## config.mk

```make
export PLATFORM = ihp-sg13g2
export DESIGN_NAME = dm_bus_arbiter
export DESIGN_NICKNAME = d
export VERILOG_FILES = /design/src/rtl/dm_bus_arbiter.sv
export SDC_FILE = /design/constraint.sdc
export NUM_CORES = 1
export LEC_CHECK = 0
export ABC_AREA = 1
export BUFFER_PORTS_ARGS = -buffer_cell sg13g2_buf_2
export CAP_MARGIN = 20
export CORE_ASPECT_RATIO = 1.75
export CORE_MARGIN = 20
export CORE_UTILIZATION = 40
export CTS_CLUSTER_DIAMETER = 50
export DETAILED_ROUTE_END_ITERATION = 16
export GPL_ROUTABILITY_DRIVEN = 0
export GPL_TIMING_DRIVEN = 0
export MAX_ROUTING_LAYER = Metal4
export PLACE_DENSITY_LB_ADDON = 0.2
export SLEW_MARGIN = 20
export SYNTH_ARGS = -nofsm -noshare
export SYNTH_HDL_FRONTEND = slang
export SYNTH_SLANG_ARGS = --single-unit
```

## constraint.sdc

```tcl
create_clock -name clk -period 3.2 [get_ports clk]
set_input_delay 0.16 -clock clk [delete_from_list [all_inputs] [get_ports clk]]
set_output_delay 0.16 -clock clk [all_outputs]
set_load 0.02 [all_outputs]
```

## src/rtl/dm_bus_arbiter.sv

```systemverilog
// dm_bus_arbiter: two-port (CPU / DMA) data-memory sequencer with alignment check, lane steering and slave timeout
module dm_bus_arbiter #(
    parameter int unsigned TIMEOUT  = 16,
    parameter bit          CPU_PRIO = 1'b1
) (
    input  logic        clk,
    input  logic        reset,
    input  logic        cpu_valid,
    input  logic [2:0]  cpu_op,
    input  logic [31:0] cpu_addr,
    input  logic [31:0] cpu_wdata,
    input  logic        cpu_cancel,
    output logic        cpu_ack,
    output logic [31:0] cpu_rdata,
    output logic        cpu_err,
    output logic        cpu_stall,
    input  logic        dma_valid,
    input  logic [2:0]  dma_op,
    input  logic [31:0] dma_addr,
    input  logic [31:0] dma_wdata,
    output logic        dma_ack,
    output logic [31:0] dma_rdata,
    output logic        dma_err,
    output logic        mem_req,
    output logic [31:0] mem_addr,
    output logic [3:0]  mem_be,
    output logic [31:0] mem_wdata,
    input  logic [31:0] mem_rdata,
    input  logic        mem_ready,
    output logic        busy
);
    typedef enum logic [1:0] {IDLE, CHECK, ACCESS, RESP} state_t;
    state_t      state;
    logic        last_grant, owner;
    logic [2:0]  op;
    logic [31:0] addr, wdata, rdata;
    logic        err;
    logic [7:0]  cnt;
    logic        cpu_req, dma_req, pick_dma, word, half, store, misal;
    logic [3:0]  be;
    logic [31:0] wd;
    always_comb begin
        cpu_req  = cpu_valid & ~cpu_cancel & (cpu_op != 3'd0) & (cpu_op != 3'd7);
        dma_req  = dma_valid & (dma_op != 3'd0) & (dma_op != 3'd7);
        // owner/last_grant encoding: 1 = DMA
        pick_dma = dma_req & (~cpu_req | (~CPU_PRIO & ~last_grant));
        word     = (op == 3'd1) | (op == 3'd3);
        half     = (op == 3'd2) | (op == 3'd4);
        store    = (op == 3'd1) | (op == 3'd2) | (op == 3'd6);
        misal    = (word & (|addr[1:0])) | (half & addr[0]);
        be       = ~store ? 4'b0000 : word ? 4'b1111 : half ? (addr[1] ? 4'b1100 : 4'b0011) : 4'b0001 << addr[1:0];
        wd       = word ? wdata : half ? {2{wdata[15:0]}} : {4{wdata[7:0]}};
    end
    always_ff @(posedge clk or posedge reset) begin
        if (reset) begin
            state      <= IDLE;
            last_grant <= 1'b1;
            owner      <= 1'b0;
            op         <= '0;
            addr       <= '0;
            wdata      <= '0;
            rdata      <= '0;
            err        <= 1'b0;
            cnt        <= '0;
            mem_req    <= 1'b0;
            mem_addr   <= '0;
            mem_be     <= '0;
            mem_wdata  <= '0;
            cpu_ack    <= 1'b0;
            dma_ack    <= 1'b0;
        end else begin
            cpu_ack <= 1'b0;
            dma_ack <= 1'b0;
            case (state)
                IDLE: if (cpu_req | dma_req) begin
                    owner      <= pick_dma;
                    last_grant <= pick_dma;
                    op         <= pick_dma ? dma_op : cpu_op;
                    addr       <= pick_dma ? dma_addr : cpu_addr;
                    wdata      <= pick_dma ? dma_wdata : cpu_wdata;
                    state      <= CHECK;
                end
                CHECK: if (misal) begin
                    err     <= 1'b1;
                    rdata   <= '0;
                    cpu_ack <= ~owner;
                    dma_ack <= owner;
                    state   <= RESP;
                end else begin
                    err       <= 1'b0;
                    cnt       <= '0;
                    mem_req   <= 1'b1;
                    mem_addr  <= {addr[31:2], 2'b00};
                    mem_be    <= be;
                    mem_wdata <= wd;
                    state     <= ACCESS;
                end
                ACCESS: if (mem_ready | (cnt == 8'(TIMEOUT - 1))) begin
                    rdata   <= mem_ready ? mem_rdata : '0;
                    err     <= ~mem_ready;
                    mem_req <= 1'b0;
                    cpu_ack <= ~owner;
                    dma_ack <= owner;
                    state   <= RESP;
                end else begin
                    cnt <= cnt + 8'd1;
                end
                default: state <= IDLE;
            endcase
        end
    end
    assign cpu_rdata = owner ? '0 : rdata;
    assign dma_rdata = owner ? rdata : '0;
    assign cpu_err   = err & ~owner;
    assign dma_err   = err & owner;
    assign cpu_stall = cpu_valid & ~cpu_ack & ~cpu_cancel;
    assign busy      = state != IDLE;
endmodule

```

=== After elaboration in Yosys (flattened, before gate mapping) ===
Index checks and enable logic that the tools add are counted.

* Divide/modulo/power cells: 0
* Bitwise logic cells: 25
* Mux-type cells: 34
* Multiply operators: 0
* Order comparisons: 0
* Reduce and logical (&&, ||, !) cells: 13
* Shift operators: 1
* Equal/unequal tests: 15
* Add/sub/neg operators: 1

{| class="wikitable"
|+ Operators by type and width
! cell !! count
|-
| 32-bit two-way mux || 9
|-
| 32-bit case mux with 2 select lines || 1
|-
| 4-bit two-way mux || 4
|-
| 8-bit two-way mux || 2
|-
| 8-bit case mux with 2 select lines || 1
|-
| 1-bit bitwise AND || 12
|-
| 2-bit inequality test (second input constant) || 5
|-
| 1-bit two-way mux || 9
|-
| 3-bit AND reduction || 3
|-
| 8-bit by 1-bit adder with 8-bit output (second input constant) || 1
|-
| 8-bit by 4-bit equality test with 1-bit output (second input constant) || 1
|-
| 1-bit case mux with 2 select lines || 4
|-
| 2-bit AND reduction || 4
|-
| 1-bit bitwise OR || 7
|-
| 3-bit by 2-bit equality test with 1-bit output (second input constant) || 2
|-
| 3-bit equality test (second input constant) || 2
|-
| 3-bit inequality test (second input constant) || 2
|-
| 1-bit NOT || 6
|-
| 2-bit case mux with 3 select lines || 1
|-
| 3-bit nonzero test || 2
|-
| 2-bit two-way mux || 2
|-
| 2-bit nonzero test || 2
|-
| 1-bit by 2-bit << shifter with 4-bit output (first input constant) || 1
|-
| 3-bit by 1-bit equality test with 1-bit output (second input constant) || 1
|-
| 5 further kinds || 5
|}

* Word-level logic and storage cells: 103
* Bits in registers: 180
* Output and inout bits: 139
* ROM bits: 0
* Memories kept: 0
* RAM bits: 0
* Input port bits: 172
* Bits in latches: 0

=== Logic depth before layout (Yosys ltp) ===
Gate-level depths: netlist of the first run.

* Word-level depth: 7
* Mapped depth: 12
* Mapped depth without buffers: 9

=== Worst setup path after synthesis of the first run ===
No wires, ideal clock.

* Path kind: reg2reg
* Start point: register op[2]
* End point: register rdata[29]
* Path buffers: 3
* Setup time: 0.119 ns
* Data arrival time: 0.938 ns
* Cell stages (with the launch flop): 11
* Setup slack: 2.144 ns
* Path through: dfrbpq_1 -> buf_8 -> xnor2_1 -> nand2_2 -> nand2_2 -> inv_8 -> nand3_1 -> buf_8 -> buf_16 -> nand3_1 -> nand2_2

* Longest elaborated chain between the ends: 6
* Elaborated cells between the ends (all ways): 11
* Classes of those cells: eq/ne: 5; bitwise: 5; reduce/logical: 1

{| class="wikitable"
|+ RTL lines
! item !! RTL line !! source
|-
| start, declared || 35 || <nowiki>logic [2:0] op;</nowiki>
|-
| start signal, assigned || 78 || <nowiki>op <= pick_dma ? dma_op : cpu_op;</nowiki>
|-
| 3-bit by 1-bit equality test with 1-bit output, or another cell as far along || 47 || <nowiki>word = (op == 3'd1) | (op == 3'd3);</nowiki>
|-
| 1-bit bitwise OR (on tied branches) || 47, 48 ||
|-
| 1-bit bitwise AND || 50 || <nowiki>misal = (word & (|addr[1:0])) | (half & addr[0]);</nowiki>
|-
| 1-bit bitwise OR (*) || 50 ||
|-
| 2-bit inequality test (no source line) (*) || n/a ||
|-
| 3-bit AND reduction (no source line) (*) || n/a ||
|-
| end signal, assigned || 99 || <nowiki>rdata <= mem_ready ? mem_rdata : '0;</nowiki>
|-
| end, declared || 36 || <nowiki>logic [31:0] addr, wdata, rdata;</nowiki>
|}

Mark *: on every way between the ends. The rest lies on a longest branch, timed or not.
A chain may end at the register's enable or synchronous reset.

=== Worst setup path in the final report of the first run ===
* Start point: register op[2]
* End point: register mem_wdata[31]

* Longest elaborated chain between the ends: 6
* Elaborated cells between the ends (all ways): 13
* Classes of those cells: eq/ne: 4; mux: 2; bitwise: 6; reduce/logical: 1

{| class="wikitable"
|+ RTL lines
! item !! RTL line !! source
|-
| 3-bit by 1-bit equality test with 1-bit output, or another cell as far along || 47 ||
|-
| 1-bit bitwise OR (on tied branches) || 47, 48 ||
|-
| 1-bit bitwise AND || 50 ||
|-
| 1-bit bitwise OR || 50 ||
|-
| 1-bit NOT (no source line) || n/a ||
|-
| 2-bit AND reduction (no source line) || n/a ||
|-
| end signal, assigned || 95 || <nowiki>mem_wdata <= wd;</nowiki>
|-
| end, declared || 27 || <nowiki>output logic [31:0] mem_wdata,</nowiki>
|}

Several ways; a longest one is shown, not always the timed one.

==> results.md, run 1 <==
Setup path:
- The data arrival time at the worst-slack endpoint is approximately 2.1 ns.
- The critical setup path kind is reg2reg.
- At the worst endpoint, the required time is approximately 3.5 ns.
- Traced cell by cell, the critical path runs through buf_8 -> xnor2_1 -> nand2_2 -> nand3_1 -> nand2_2 -> buf_8 -> buf_1 -> buf_4 -> buf_1 -> nor3_1 -> a21oi_1.
- The worst-path cell with the longest stage delay is sg13g2_buf_1.
- STA classifies the critical path startpoint as a register.
- Along the worst path, the maximum fanout reaches 8.
- The number of buffer and inverter stages on the critical path is 5.
- The element type at the critical path end is a register.
- Grouping stages by cell kind, the critical path spends the most delay in buffers and inverters.
- The largest stage delay on the critical path is 0.28 ns.

Place:
- The number of buffers added on ports is between 300 and 400.
- The HPWL after detailed placement is 37800 um.

Clock network:
- The insertion delay to the later sink of the worst-skew pair is approximately 0.38 ns.
- The CTS buffer count is between 40 and 50.
- Clock-pin slew was measured on the worst setup and hold paths at 0.03 ns.
- After clock tree synthesis, the repair step resized 0 gates.
- The number of levels in the clock H-tree is 5.
- The CTS tree is built.
- The number of sinks driven by the clock tree is 180.
- The root cell of the clock tree is sg13g2_buf_8.
- The clock passes through at most 3 buffers.

Outcome:
- The flow ran to the end, but the final reports show violations.
- The final reports fail on fanout limit.

Job:
- The total of max-cap violations is 0.

Hold path:
- The tightest min-delay check is of the in2reg type.

Detailed routing:
- After detailed routing, the number of remaining DRC violations is 0.
- Dividing the detail-routed via count by the number of cells gives between 5 and 6.
- The Metal3 wire length is 21000 um.
- Dividing the detail-routed wire length by the instance count gives between 20 and 30 um.
- The first-iteration detailed-routing DRC count is 368.
- The final wirelength is 46000 um.
- After detailed routing, the wire length on Metal2 is between 20000 and 25000 um.
- For this run, the detailed router's first-pass iteration total came to 4.
- The via count of the routed design is 8584.
- In this run the remaining antenna-violating nets after routing total 0.
- Summed over all nets, wire length on Metal4 after detailed routing comes to 825 um.

GRT:
- For this run the aggregate overflow at the end of global routing stands at 0.
- The global-route wire length before repair is 67300 um.
- The initial antenna violation count came to 0.
- The combined global-route utilization of all metal layers is 0.138.
- Entering global routing, the biggest net connects 17 pins.
- The via count of the first global-routing pass is between 9k and 10k.

Die:
- The total die area is approximately 61000 um^2.
- The die boundary height is 312 um.
- The floorplan has 71 rows.
- From left edge to right edge, the die measures 196 um.
- The starting density of the core is 0.407.
- The core region is 41600 um^2.
- The design received a total of 0 well taps at floorplan.
- slightly above 300 I/O pins were placed.

STA:
- The post-route setup TNS is 0 ns.
- The clock arrives with ~0.011 ns of skew.
- The worst hold slack is approximately 0.034 ns.
- Based on the critical path, the design can be clocked at up to around 530 MHz.
- The number of pins with negative max-slew slack in the final report was 0.
- Setup repair after global routing left no endpoint under its margin.
- For the pin with the worst max-slew slack, the measured transition is 0.323 ns.
- The minimum period implied by the final worst setup slack is 1.87 ns.
- Setup violations remaining at the end of the flow were counted as 0.
- The number of max-fanout violations in the final report is 1.
- The worst pin sits at a relative slew slack of 0.871.
- Of the available clock period, the critical path in the final layout requires 0.585.
- The number of hold violations in the final report came to 0.

Synthesis:
- The mean area per synthesized cell is between 15 and 20 um^2.
- The cell count after synthesis is around 1.1k.
- The mapped cell area is around 17000 um^2.
- The number of synthesis warnings is 1.
- In this run, synthesis produced a sequential element count of 180.
- Of the synthesized area, sequential elements account for 0.520.
- The number of distinct library cells after synthesis is 29.

Pwr:
- Dividing total power by cell area gives a power density of 470 nW/um^2.
- The share of total power dissipated in the clock network is 0.210.
- The sequential cell fraction of total power is 0.456.
- The net switching power figure is between 0.003 and 0.004 W.
- The combinational group share of total power is 0.334.
- Of the total power, the share spent switching nets is 0.291.
- The analysis attributes to cell leakage a power of approximately 1300 nW.
- The worst-case IR drop observed on VDD is just under 7000 uV.
- The internal power of the cells totals between 0.007 and 0.008 W.

Layout:
- The fill cell instance count of the final layout is between 2k and 2.5k.
- The repair_antennas step left the layout with diodes totalling 0.
- The number of nets in the finished design is ~1.7k.
- In the final layout, the share of cells above drive strength 1 is 0.287.
- The area of the multi-input gates is slightly below 7000 um^2.
- The sequential cells in the finished layout cover a total of 8820 um^2.
- Compared with the post-synthesis result, the final layout area differs by 32.9%.
==> cells by family after synthesis <==
group	Yosys count	synth area share
muxes	38	0.0407
DFF	180	0.520
buffers and inverters	141	0.0805
AOI/OAI and AO/OA	58	0.0316
and+or+nand+nor	650	0.326
xor gates and xnor gates	1	0.000856
other	1	0.000428
==> what timing repair did <==
item | CTS | global route
hold buffers | 32 | 0
setup buffers | 0 | 0
hold endpoints to repair | 32 | 0
==> worst reg2reg max path, delay by kind of cell, from the launching register on <==
family	cells	stage delay, ns
xor gates and xnor gates	1	0.12
DFF	1	0.18
and+or+nand+nor	4	0.46
AOI/OAI and AO/OA	1	0.09
buffers and inverters	5	0.91
==> cell usage after synthesis (all sizes together) <==
master / number / area, um^2
buf: 67 / 933
nand3b: 67 / 851
o21ai: 30 / 272
a221oi: 1 / 14.5
a21o: 1 / 12.7
inv: 74 / 432
nand3: 52 / 472
nand2b: 67 / 608
nor3: 3 / 27.2
tielo: 1 / 7.26
nand4: 1 / 10.9
nand2: 315 / 2410
nor2b: 34 / 308
a21oi: 26 / 236
and2: 8 / 74.4
mux2: 38 / 689
dfrbpq: 180 / 8820
nor2: 103 / 762
xnor2: 1 / 14.5
==> power groups by stage <==
stage / clock network (W) / registers (W) / logic, W
4_1_cts: 0.00225 / 0.00483 / 0.00357
2_1_floorplan: 0 / 0.00498 / 0.00202
6_report: 0.00223 / 0.00482 / 0.00353
5_1_grt: 0.00234 / 0.00491 / 0.00388
3_5_place_dp: 0 / 0.00485 / 0.00353
3_3_place_gp: 0 / 0.00485 / 0.00330
==> layout make-up <==
| class | instances | share of cell area |
|---|---|---|
| multi-input cells | 747 | 0.300 |
| tie cells | 2 | 0.000644 |
| repair buffers | 435 | 0.178 |
| flip-flops and latches | 180 | 0.391 |
| inverters | 74 | 0.0192 |
| clock buffers | 49 | 0.0667 |
| plain buffers | 67 | 0.0414 |
| clock inverters | 12 | 0.00290 |
==> state kept, by name, summed over array words and instances (netlist names) <==
signal / cells
dma_ack: 1
wdata: 32
mem_addr: 30
owner: 1
mem_req: 1
err: 1
addr: 32
mem_wdata: 32
rdata: 32
cnt: 8
state: 2
cpu_ack: 1
op: 3
mem_be: 4
==> routing by layer <==
metal   track usage  part of all wire
Metal2        0.247              0.52
Metal3        0.159              0.46
Metal4      0.00246             0.018
Metal5            -                 0
==> worst paths after layout <==
kind | slack, ns | end | startpoint | cells past startpoint
min reg2reg | 0.29 | mem_wdata[20] | mem_wdata[20] | 2
max reg2reg | 1.33 | mem_wdata[31] | op[2] | 11
max | 1.33 | mem_wdata[31] | op[2] | 11
max in group asynchronous | 2.01 | mem_wdata[21] | reset | 7
min | 0.03 | addr[7] | cpu_addr[7] | 4
min in group asynchronous | 0.35 | mem_addr[28] | reset | 4
==> through the flow <==
stage	util	worst slack (ns)	instance area (um^2)	std cells	total power, W
final	0.542	1.33	22500	1566	0.0106
after global placement	0.475	0.519	19800	1378	0.00816
after detailed placement	0.491	1.21	20400	1472	0.00838
after CTS	0.541	1.31	22500	1565	0.0106
after floorplan	-	1.28	17000	1070	0.00700
after global routing	0.542	1.18	22500	1566	0.0111
==> placed cells by master, fill, tap and decap left out, types with 7 or more instances in the layout <==
master	Yosys	layout
sg13g2_dfrbpq_1	180	180
sg13g2_buf_16	3	19
sg13g2_and2_1	7	7
sg13g2_buf_4	9	9
sg13g2_dlygate4sd3_1	0	32
sg13g2_inv_1	68	79
sg13g2_nor2_1	99	99
sg13g2_nand3b_1	67	67
sg13g2_a21oi_1	26	26
sg13g2_buf_8	14	47
sg13g2_nand2_1	281	281
sg13g2_buf_1	20	115
sg13g2_nand2b_1	67	67
sg13g2_mux2_1	38	38
sg13g2_o21ai_1	30	30
sg13g2_nor2b_1	34	34
sg13g2_nand2_2	34	34
sg13g2_buf_2	21	329
sg13g2_nand3_1	52	52
Power figures use the tool's default switching activity.
==> run 2: changes to the inputs <==
==> constraint.sdc (replaced) <==
create_clock -name clk -period 1.9 [get_ports clk]
set_input_delay 0.095 -clock clk [delete_from_list [all_inputs] [get_ports clk]]
set_output_delay 0.095 -clock clk [all_outputs]
set_load 0.02 [all_outputs]
==> results.md, run 2 (synthesis gave the netlist of run 1 again) <==
STA:
- The actual transition at the worst max-transition pin came to 0.313 ns (-0.00966 ns).
- The maximum achievable frequency is 563 MHz (+5.4%).
- The number of pins with negative max-slew slack in the final report is 0 (unchanged).
- The final-report setup violation count is 0 (unchanged).
- Setup repair after global routing left no endpoint under its margin.
- The post-route setup TNS is 0 ns (unchanged).
- The number of max-fanout violations in the final report is 1 (unchanged).
- The setup skew after layout is 0.0131 ns (+0.00247 ns).
- The worst-case headroom to the max-slew limit is 0.875 (+0.00385).
- The minimum period implied by the final worst setup slack is 1.78 ns (-0.0965 ns).
- The fraction of the cycle the final worst path needs is 0.935 (+0.350).
- The number of hold violations in the final report came to 0 (unchanged).

Layout:
- The fill cell instance count of the final layout is 2186 (-7.7%).
- Leaving out fill and tap cells, the most frequent cells in the layout are sg13g2_buf_2, sg13g2_nand2_1, sg13g2_dfrbpq_1, sg13g2_dlygate4sd3_1, sg13g2_buf_1.
- The number of cells in the finished layout apart from fillers is 1695 (+8.2%).
- The final design utilization was 0.592 (+0.0508).
- The number of nets in the finished design is 1857 (+7.5%).
- The number of inserted diodes is 0 (unchanged).
- The fraction of final layout cells sized beyond drive strength 1 is 0.267 (-0.0201).
- The area added between synthesis and finish is 45.4%.
- The leading cell type in the layout, fill and taps excluded is sg13g2_buf_2.

Setup path:
- The worst-path cell with the longest stage delay is sg13g2_dlygate4sd3_1.
- Traced cell by cell, the critical path runs through nor2_1 -> inv_1 -> nor2_1 -> buf_4 -> buf_8 -> buf_2 -> buf_8 -> buf_1 -> nand3b_1 -> dlygate4sd3_1 -> nand2_1.
- The largest stage delay on the critical path came to 0.41 ns (+0.13 ns).
- The setup slack of the worst register-to-register path is 0.12 ns (-1.20 ns).
- The beginning of the worst register-to-register path is state[0].
- STA classifies the critical path startpoint as a register.
- The data arrival time at the worst-slack endpoint is 2.03 ns (-0.09 ns).
- The element type at the critical path end is a register.
- The number of buffer and inverter stages on the critical path is 7 (+2).
- In this run the critical register-to-register path is captured at wdata[10].
- The critical setup path kind is reg2reg.
- In this design, the largest share of critical-path delay is due to buffers and inverters.
- The largest fanout of any net on the critical path came to 8 (unchanged).
- The worst reg-to-reg path cell count is 11 (unchanged).
- The required time at the worst-slack endpoint is 2.15 ns (-1.30 ns).

Outcome:
- The checks that failed: fanout limit.
- The flow ran to the end, but the final reports show violations.

Pwr:
- The part of the total power dissipated in the clock network is 0.206 (-0.004).
- The overall power is 0.0182 W (+72%).
- The power density over cell area was 738 nW/um^2 (+57%).
- The leakage component of the power is 1270 nW (-5.7%).
- The net switching power figure is 0.00524 W (+70%).
- The combinational group share of total power is 0.347 (+0.013).
- The maximum ir drop on the vdd rail came to 17900 uV (+160%).
- The sequential cell fraction of total power is 0.447 (-0.009).
- The fraction of power spent switching nets is 0.288 (-0.00309).
- The internal cell power is 0.0130 W (+73%).

Clock network:
- The insertion delay to the later sink of the worst-skew pair is 0.38 ns (about the same).
- The CTS buffer count is 49 (unchanged).
- TritonCTS built the clock tree.
- The number of sinks driven by the clock tree is 180 (unchanged).
- The clock edge transition at the registers on the reported setup and hold paths is 0.03 ns (about the same).
- The post-CTS repair timing setup buffer count is 0 (unchanged).
- The maximum root-to-sink buffer count is 3 (unchanged).
- CTS placed an instance of sg13g2_buf_8 at the clock tree root.
- The number of levels in the clock H-tree is 5 (unchanged).

Die:
- The starting density of the core is 0.407 (unchanged).
- The total die area is 61100 um^2 (unchanged).
- The cell row count is 71 (unchanged).
- The number of well taps is 0 (unchanged).
- The die boundary height was 312 um (unchanged).
- The number of placed I/O pins is 311 (unchanged).
- The die outline width was 196 um (unchanged).
- The area of the core came to 41600 um^2 (unchanged).

Detailed routing:
- The detailed-router iteration count before antenna repair is 4 (unchanged).
- The total DRC errors in the routed layout is 0 (unchanged).
- The first-iteration detailed-routing DRC count is 429 (+17%).
- The via density per instance came to 5.41 (-1.2%).
- The detailed-route wire length per cell is 28.2 um (-3.9%).
- The final wirelength came to 47800 um (+4.0%).
- The post-route antenna net violation count is 0 (unchanged).
- The via count of the routed design is 9176 (+6.9%).

GRT:
- The layer flagged by global routing as most heavily used is Metal2.
- The combined global-route utilization of all metal layers came to 0.143 (+0.00534).
- The Metal4 global-route usage came to 0.00319 (+0.000725).
- The global routing Metal3 resource utilization was 0.160 (+0.00101).
- The Metal2 global-route usage is 0.262 (+0.0156).
- The via count of the first global-routing pass came to 9626 (+6.5%).
- The initial antenna violation count is 0 (unchanged).
- The global-route wire length before repair is 70800 um (+5.2%).
- The largest net degree at the start of global routing is 17 (unchanged).
- The aggregate global routing overflow is 0 (unchanged).

Job:
- The total of max-cap violations was 0 (unchanged).

Place:
- The number of buffers added on ports is 308 (unchanged).
- The number of placed instances with taps included is 1472 (unchanged).
- The estimated wirelength of the detail-placed design is 37800 um (unchanged).

Hold path:
- The number of stages on the worst hold path is 4 (unchanged).
- The tightest min-delay check is of the in2reg type.
- The hold path endpoint is op[1].
- The launch instance of the worst min-delay path is cpu_op[1].
-- run 2: timing repair --
item,4_1_cts,5_1_grt
hold buffers,161,0
endpoints found under the setup margin,0,43
endpoints found under the hold margin,97,0
gates resized for setup,0,3
-- run 2: worst min-delay path: cells and delay by family --
| family | cells | cell delay [ns] |
|---|---|---|
| buffers and inverters | 1 | 0.07 |
| and+or+nand+nor | 3 | 0.20 |
-- run 2: through the flow --
stage / cell area (um^2) / hold slack [ns] / worst slack [ns]
2_1_floorplan: 17000 / 0.198 / 0.0426
3_3_place_gp: 19800 / 0.266 / -0.716
3_5_place_dp: 20400 / 0.272 / -0.0242
4_1_cts: 24600 / 0.00548 / 0.00777
5_1_grt: 24600 / 0.0187 / 0.00951
6_report: 24600 / 0.0229 / 0.123
-- run 2: power groups by stage --
stage / logic, W / clock network, W / registers, W
global placement: 0.00557 / 0 / 0.00817
global route: 0.00692 / 0.00395 / 0.00827
finish: 0.00632 / 0.00375 / 0.00813
floorplan: 0.00340 / 0 / 0.00838
CTS: 0.00635 / 0.00378 / 0.00814
detailed placement: 0.00595 / 0 / 0.00817
-- run 2: worst max-delay path by stage --
stage / from / end / slack, ns / depth (start not counted)
after floorplan: reset / addr[0] / 0.04 / 1
after global placement: reset / mem_addr[21] / -0.72 / 2
after detailed placement: cpu_valid / wdata[22] / -0.02 / 14
after CTS: op[2] / mem_wdata[31] / 0.008 / 11
after global routing: cpu_valid / wdata[21] / 0.01 / 15
final: state[0] / wdata[10] / 0.12 / 11
-- run 2: final cells by class --
type,count,area (um^2),area share
inverter,74,434,0.0176
tie,2,14.5,0.000589
buffer,67,933,0.0378
timing repair buffer,564,6120,0.248
clock buffer,49,1500,0.0610
sequential,180,8820,0.358
clock inverter,12,65.3,0.00265
multi-input combinational,747,6760,0.274
-- run 2: per-layer routing --
layer | routed length [um] | share of wire
Metal3 | 21400 | 0.45
Metal2 | 25200 | 0.53
Metal4 | 1270 | 0.027
Metal5 | 0 | 0
==> run 3: changes to the inputs <==
--- a/config.mk
+++ b/config.mk
@@ -6,7 +6,7 @@
 export NUM_CORES = 1
 export LEC_CHECK = 0
 export ABC_AREA = 1
-export BUFFER_PORTS_ARGS = -buffer_cell sg13g2_buf_2
+export BUFFER_PORTS_ARGS = -buffer_cell sg13g2_buf_4
 export CAP_MARGIN = 20
 export CORE_ASPECT_RATIO = 1.75
 export CORE_MARGIN = 20
@@ -16,7 +16,6 @@
 export GPL_ROUTABILITY_DRIVEN = 0
 export GPL_TIMING_DRIVEN = 0
 export MAX_ROUTING_LAYER = Metal4
-export PLACE_DENSITY_LB_ADDON = 0.2
 export SLEW_MARGIN = 20
 export SYNTH_ARGS = -nofsm -noshare
 export SYNTH_HDL_FRONTEND = slang
==> results.md, run 3 (synthesis gave the netlist of run 1 again) <==
Setup path:
- The critical setup path kind is in2reg.
- The number of buffer and inverter stages on the critical path was 9 (+2).
- The required time at the worst-slack endpoint is 2.15 ns (about the same).
- The kind of cell adding the most delay to the critical path is buffers and inverters.
- The cell count along the critical path is 15 (+4).
- The largest stage delay on the critical path came to 0.38 ns (-0.03 ns).
- STA classifies the critical path endpoint as a register.
- The data arrival time at the worst-slack endpoint is 1.99 ns (-0.04 ns).
- The nature of the critical path startpoint is an input pin.
- The critical path goes through buf_4 -> inv_2 -> nor2_1 -> nand3_1 -> nand2_1 -> buf_4 -> buf_1 -> buf_8 -> buf_2 -> buf_2 -> buf_1 -> nand2b_1 -> nand3b_1 -> dlygate4sd3_1 -> nand2_1.
- The largest fanout of any net on the critical path is 8 (unchanged).
- The worst reg-to-reg path cell count is 11 (unchanged).
- The worst-path cell with the longest stage delay is sg13g2_dlygate4sd3_1.

Pwr:
- The combinational group share of total power is 0.367 (+0.020).
- The part of the total power dissipated in the clock network is 0.200 (-0.006).
- The maximum ir drop on the vdd rail was 16800 uV (-6.4%).
- The net switching power figure is 0.00537 W (+2.5%).
- The fraction of power spent switching nets is 0.285 (-0.00282).
- The sequential cell fraction of total power is 0.433 (-0.014).
- The internal cell power is 0.0135 W (+4.0%).
- The leakage component of the power came to 1220 nW (-4.2%).
- The power density over cell area came to 715 nW/um^2 (-3.1%).

Detailed routing:
- The via density per instance is 5.43 (+0.26%).
- The detailed-route wire length per cell is 29.5 um (+4.6%).
- The total DRC errors in the routed layout was 0 (unchanged).
- The via count of the routed design is 9200 (+0.26%).
- The post-route antenna net violation count is 0 (unchanged).
- The final wirelength is 50000 um (+4.6%).
- The first-iteration detailed-routing DRC count is 500 (+17%).
- The detailed-router iteration count before antenna repair came to 4 (unchanged).

Layout:
- The number of nets in the finished design is 1857 (unchanged).
- From synthesis to final layout, the design area changed by 55.4%.
- The number of inserted diodes was 0 (unchanged).
- The fill cell instance count of the final layout is 2052 (-6.1%).
- The library cell used most frequently in the layout, excluding fill and tap cells, is sg13g2_buf_4.
- The fraction of final layout cells sized beyond drive strength 1 is 0.267 (-0.000590).
- The final design utilization is 0.633 (+0.0407).
- In the layout the commonest cells are sg13g2_buf_4, sg13g2_nand2_1, sg13g2_dfrbpq_1, sg13g2_dlygate4sd3_1, sg13g2_buf_1.

Hold path:
- The number of stages on the worst hold path came to 4 (unchanged).
- The worst min-delay path category is in2reg.

Die:
- The number of placed I/O pins is 311 (unchanged).
- The die outline width is 196 um (unchanged).
- The cell row count is 71 (unchanged).
- The total die area is 61100 um^2 (unchanged).
- The number of well taps is 0 (unchanged).
- The area of the core is 41600 um^2 (unchanged).
- The die boundary height is 312 um (unchanged).
- The starting density of the core is 0.407 (unchanged).

Clock network:
- The clock edge transition at the registers on the reported setup and hold paths is 0.03 ns (about the same).
- The CTS buffer count was 49 (unchanged).
- The number of sinks driven by the clock tree is 180 (unchanged).
- The insertion delay to the later sink of the worst-skew pair came to 0.38 ns (about the same).
- TritonCTS built the clock tree.
- The number of levels in the clock H-tree is 5 (unchanged).
- The maximum root-to-sink buffer count is 3 (unchanged).
- The cell sitting at the root of the clock tree is a sg13g2_buf_8.

STA:
- The fraction of the cycle the final worst path needs came to 0.913 (-0.0224).
- The actual transition at the worst max-transition pin is 0.301 ns (-0.0124 ns).
- The minimum period implied by the final worst setup slack is 1.73 ns (-0.0426 ns).
- The number of hold violations in the final report is 0 (unchanged).
- The worst-case headroom to the max-slew limit was 0.880 (+0.00496).
- The number of pins with negative max-slew slack in the final report came to 0 (unchanged).
- The maximum achievable frequency is 577 MHz (+2.5%).
- The number of max-fanout violations in the final report is 1 (unchanged).
- The post-route setup TNS is 0 ns (unchanged).
- Setup repair after global routing left no endpoint under its margin.
- The setup skew after layout is 0.0108 ns (-0.00227 ns).
- The final-report setup violation count was 0 (unchanged).

GRT:
- The combined global-route utilization of all metal layers came to 0.151 (+0.00781).
- The via count of the first global-routing pass was 9625 (-0.010%).
- The aggregate global routing overflow is 0 (unchanged).
- The initial antenna violation count is 0 (unchanged).
- The largest net degree at the start of global routing is 17 (unchanged).
- The global-route wire length before repair is 74200 um (+4.8%).

Outcome:
- The checks that failed: fanout limit.
- The run finished, with violations left.

Place:
- The number of buffers added on ports is 308 (unchanged).
- The estimated wirelength of the detail-placed design is 39400 um (+4.2%).

Job:
- The total of max-cap violations is 0 (unchanged).
==> run 3: stage by stage <==
step / setup WS [ns] / instance area, um^2 / cells / total power [W] / hold slack [ns]
2_1_floorplan: 0.0426 / 17000 / 1070 / 0.0118 / 0.198
3_3_place_gp: -0.772 / 21400 / 1378 / 0.0143 / 0.267
3_5_place_dp: 0.0336 / 22100 / 1471 / 0.0147 / 0.267
4_1_cts: 0.0724 / 26300 / 1695 / 0.0189 / 0.00382
5_1_grt: 0.0210 / 26300 / 1695 / 0.0198 / 0.0112
6_report: 0.166 / 26300 / 1695 / 0.0188 / 0.0224
==> run 3: final cells by class <==
cell class / count / area, um^2 / share of cell area
clock inverter: 12 / 65.3 / 0.00248
tie: 2 / 14.5 / 0.000551
clock buffer: 49 / 1500 / 0.0571
timing repair buffer: 564 / 7810 / 0.297
buffer: 67 / 933 / 0.0354
sequential: 180 / 8820 / 0.335
inverter: 74 / 434 / 0.0165
multi-input combinational: 747 / 6760 / 0.257
==> run 3: worst paths after layout <==
path	from	endpoint	slack, ns
max	cpu_valid	wdata[20]	0.17
min	dma_wdata[4]	wdata[4]	0.02
max reg2reg	op[2]	mem_wdata[31]	0.19
min reg2reg	cnt[7]	cnt[7]	0.29
max in group asynchronous	reset	rdata[29]	0.81
min in group asynchronous	reset	rdata[9]	0.26
==> run 3: repair_timing <==
item | 4_1_cts | 5_1_grt
hold buffers | 163 | 0
pin swaps | 0 | 0
resized for setup | 1 | 1
hold endpoints to repair | 98 | 0
setup endpoints to repair | 1 | 9
setup buffers | 0 | 0
==> run 3: worst reg2reg max path, stage by stage (launching register included) <==
cell,delay (ns)
sg13g2_dfrbpq_1,0.18
sg13g2_buf_8,0.08
sg13g2_xnor2_1,0.12
sg13g2_nand2_2,0.08
sg13g2_nand3_1,0.08
sg13g2_nand2_2,0.06
sg13g2_buf_8,0.09
sg13g2_buf_2,0.15
sg13g2_buf_4,0.13
sg13g2_buf_1,0.23
sg13g2_nor3_1,0.28
sg13g2_a21oi_1,0.08
==> run 3: power by group through the flow <==
stage / clock network, W / logic, W / registers [W]
finish: 0.00377 / 0.00691 / 0.00817
global placement: 0 / 0.00612 / 0.00820
detailed placement: 0 / 0.00651 / 0.00820
CTS: 0.00380 / 0.00692 / 0.00818
global route: 0.00396 / 0.00749 / 0.00830
floorplan: 0 / 0.00340 / 0.00838
==> run 3: layer usage <==
layer | share of wire | wire (um) | track usage
Metal2 | 0.53 | 26300 | 0.279
Metal3 | 0.44 | 21800 | 0.164
Metal4 | 0.038 | 1900 | 0.00616
Metal5 | 0 | 0 | -
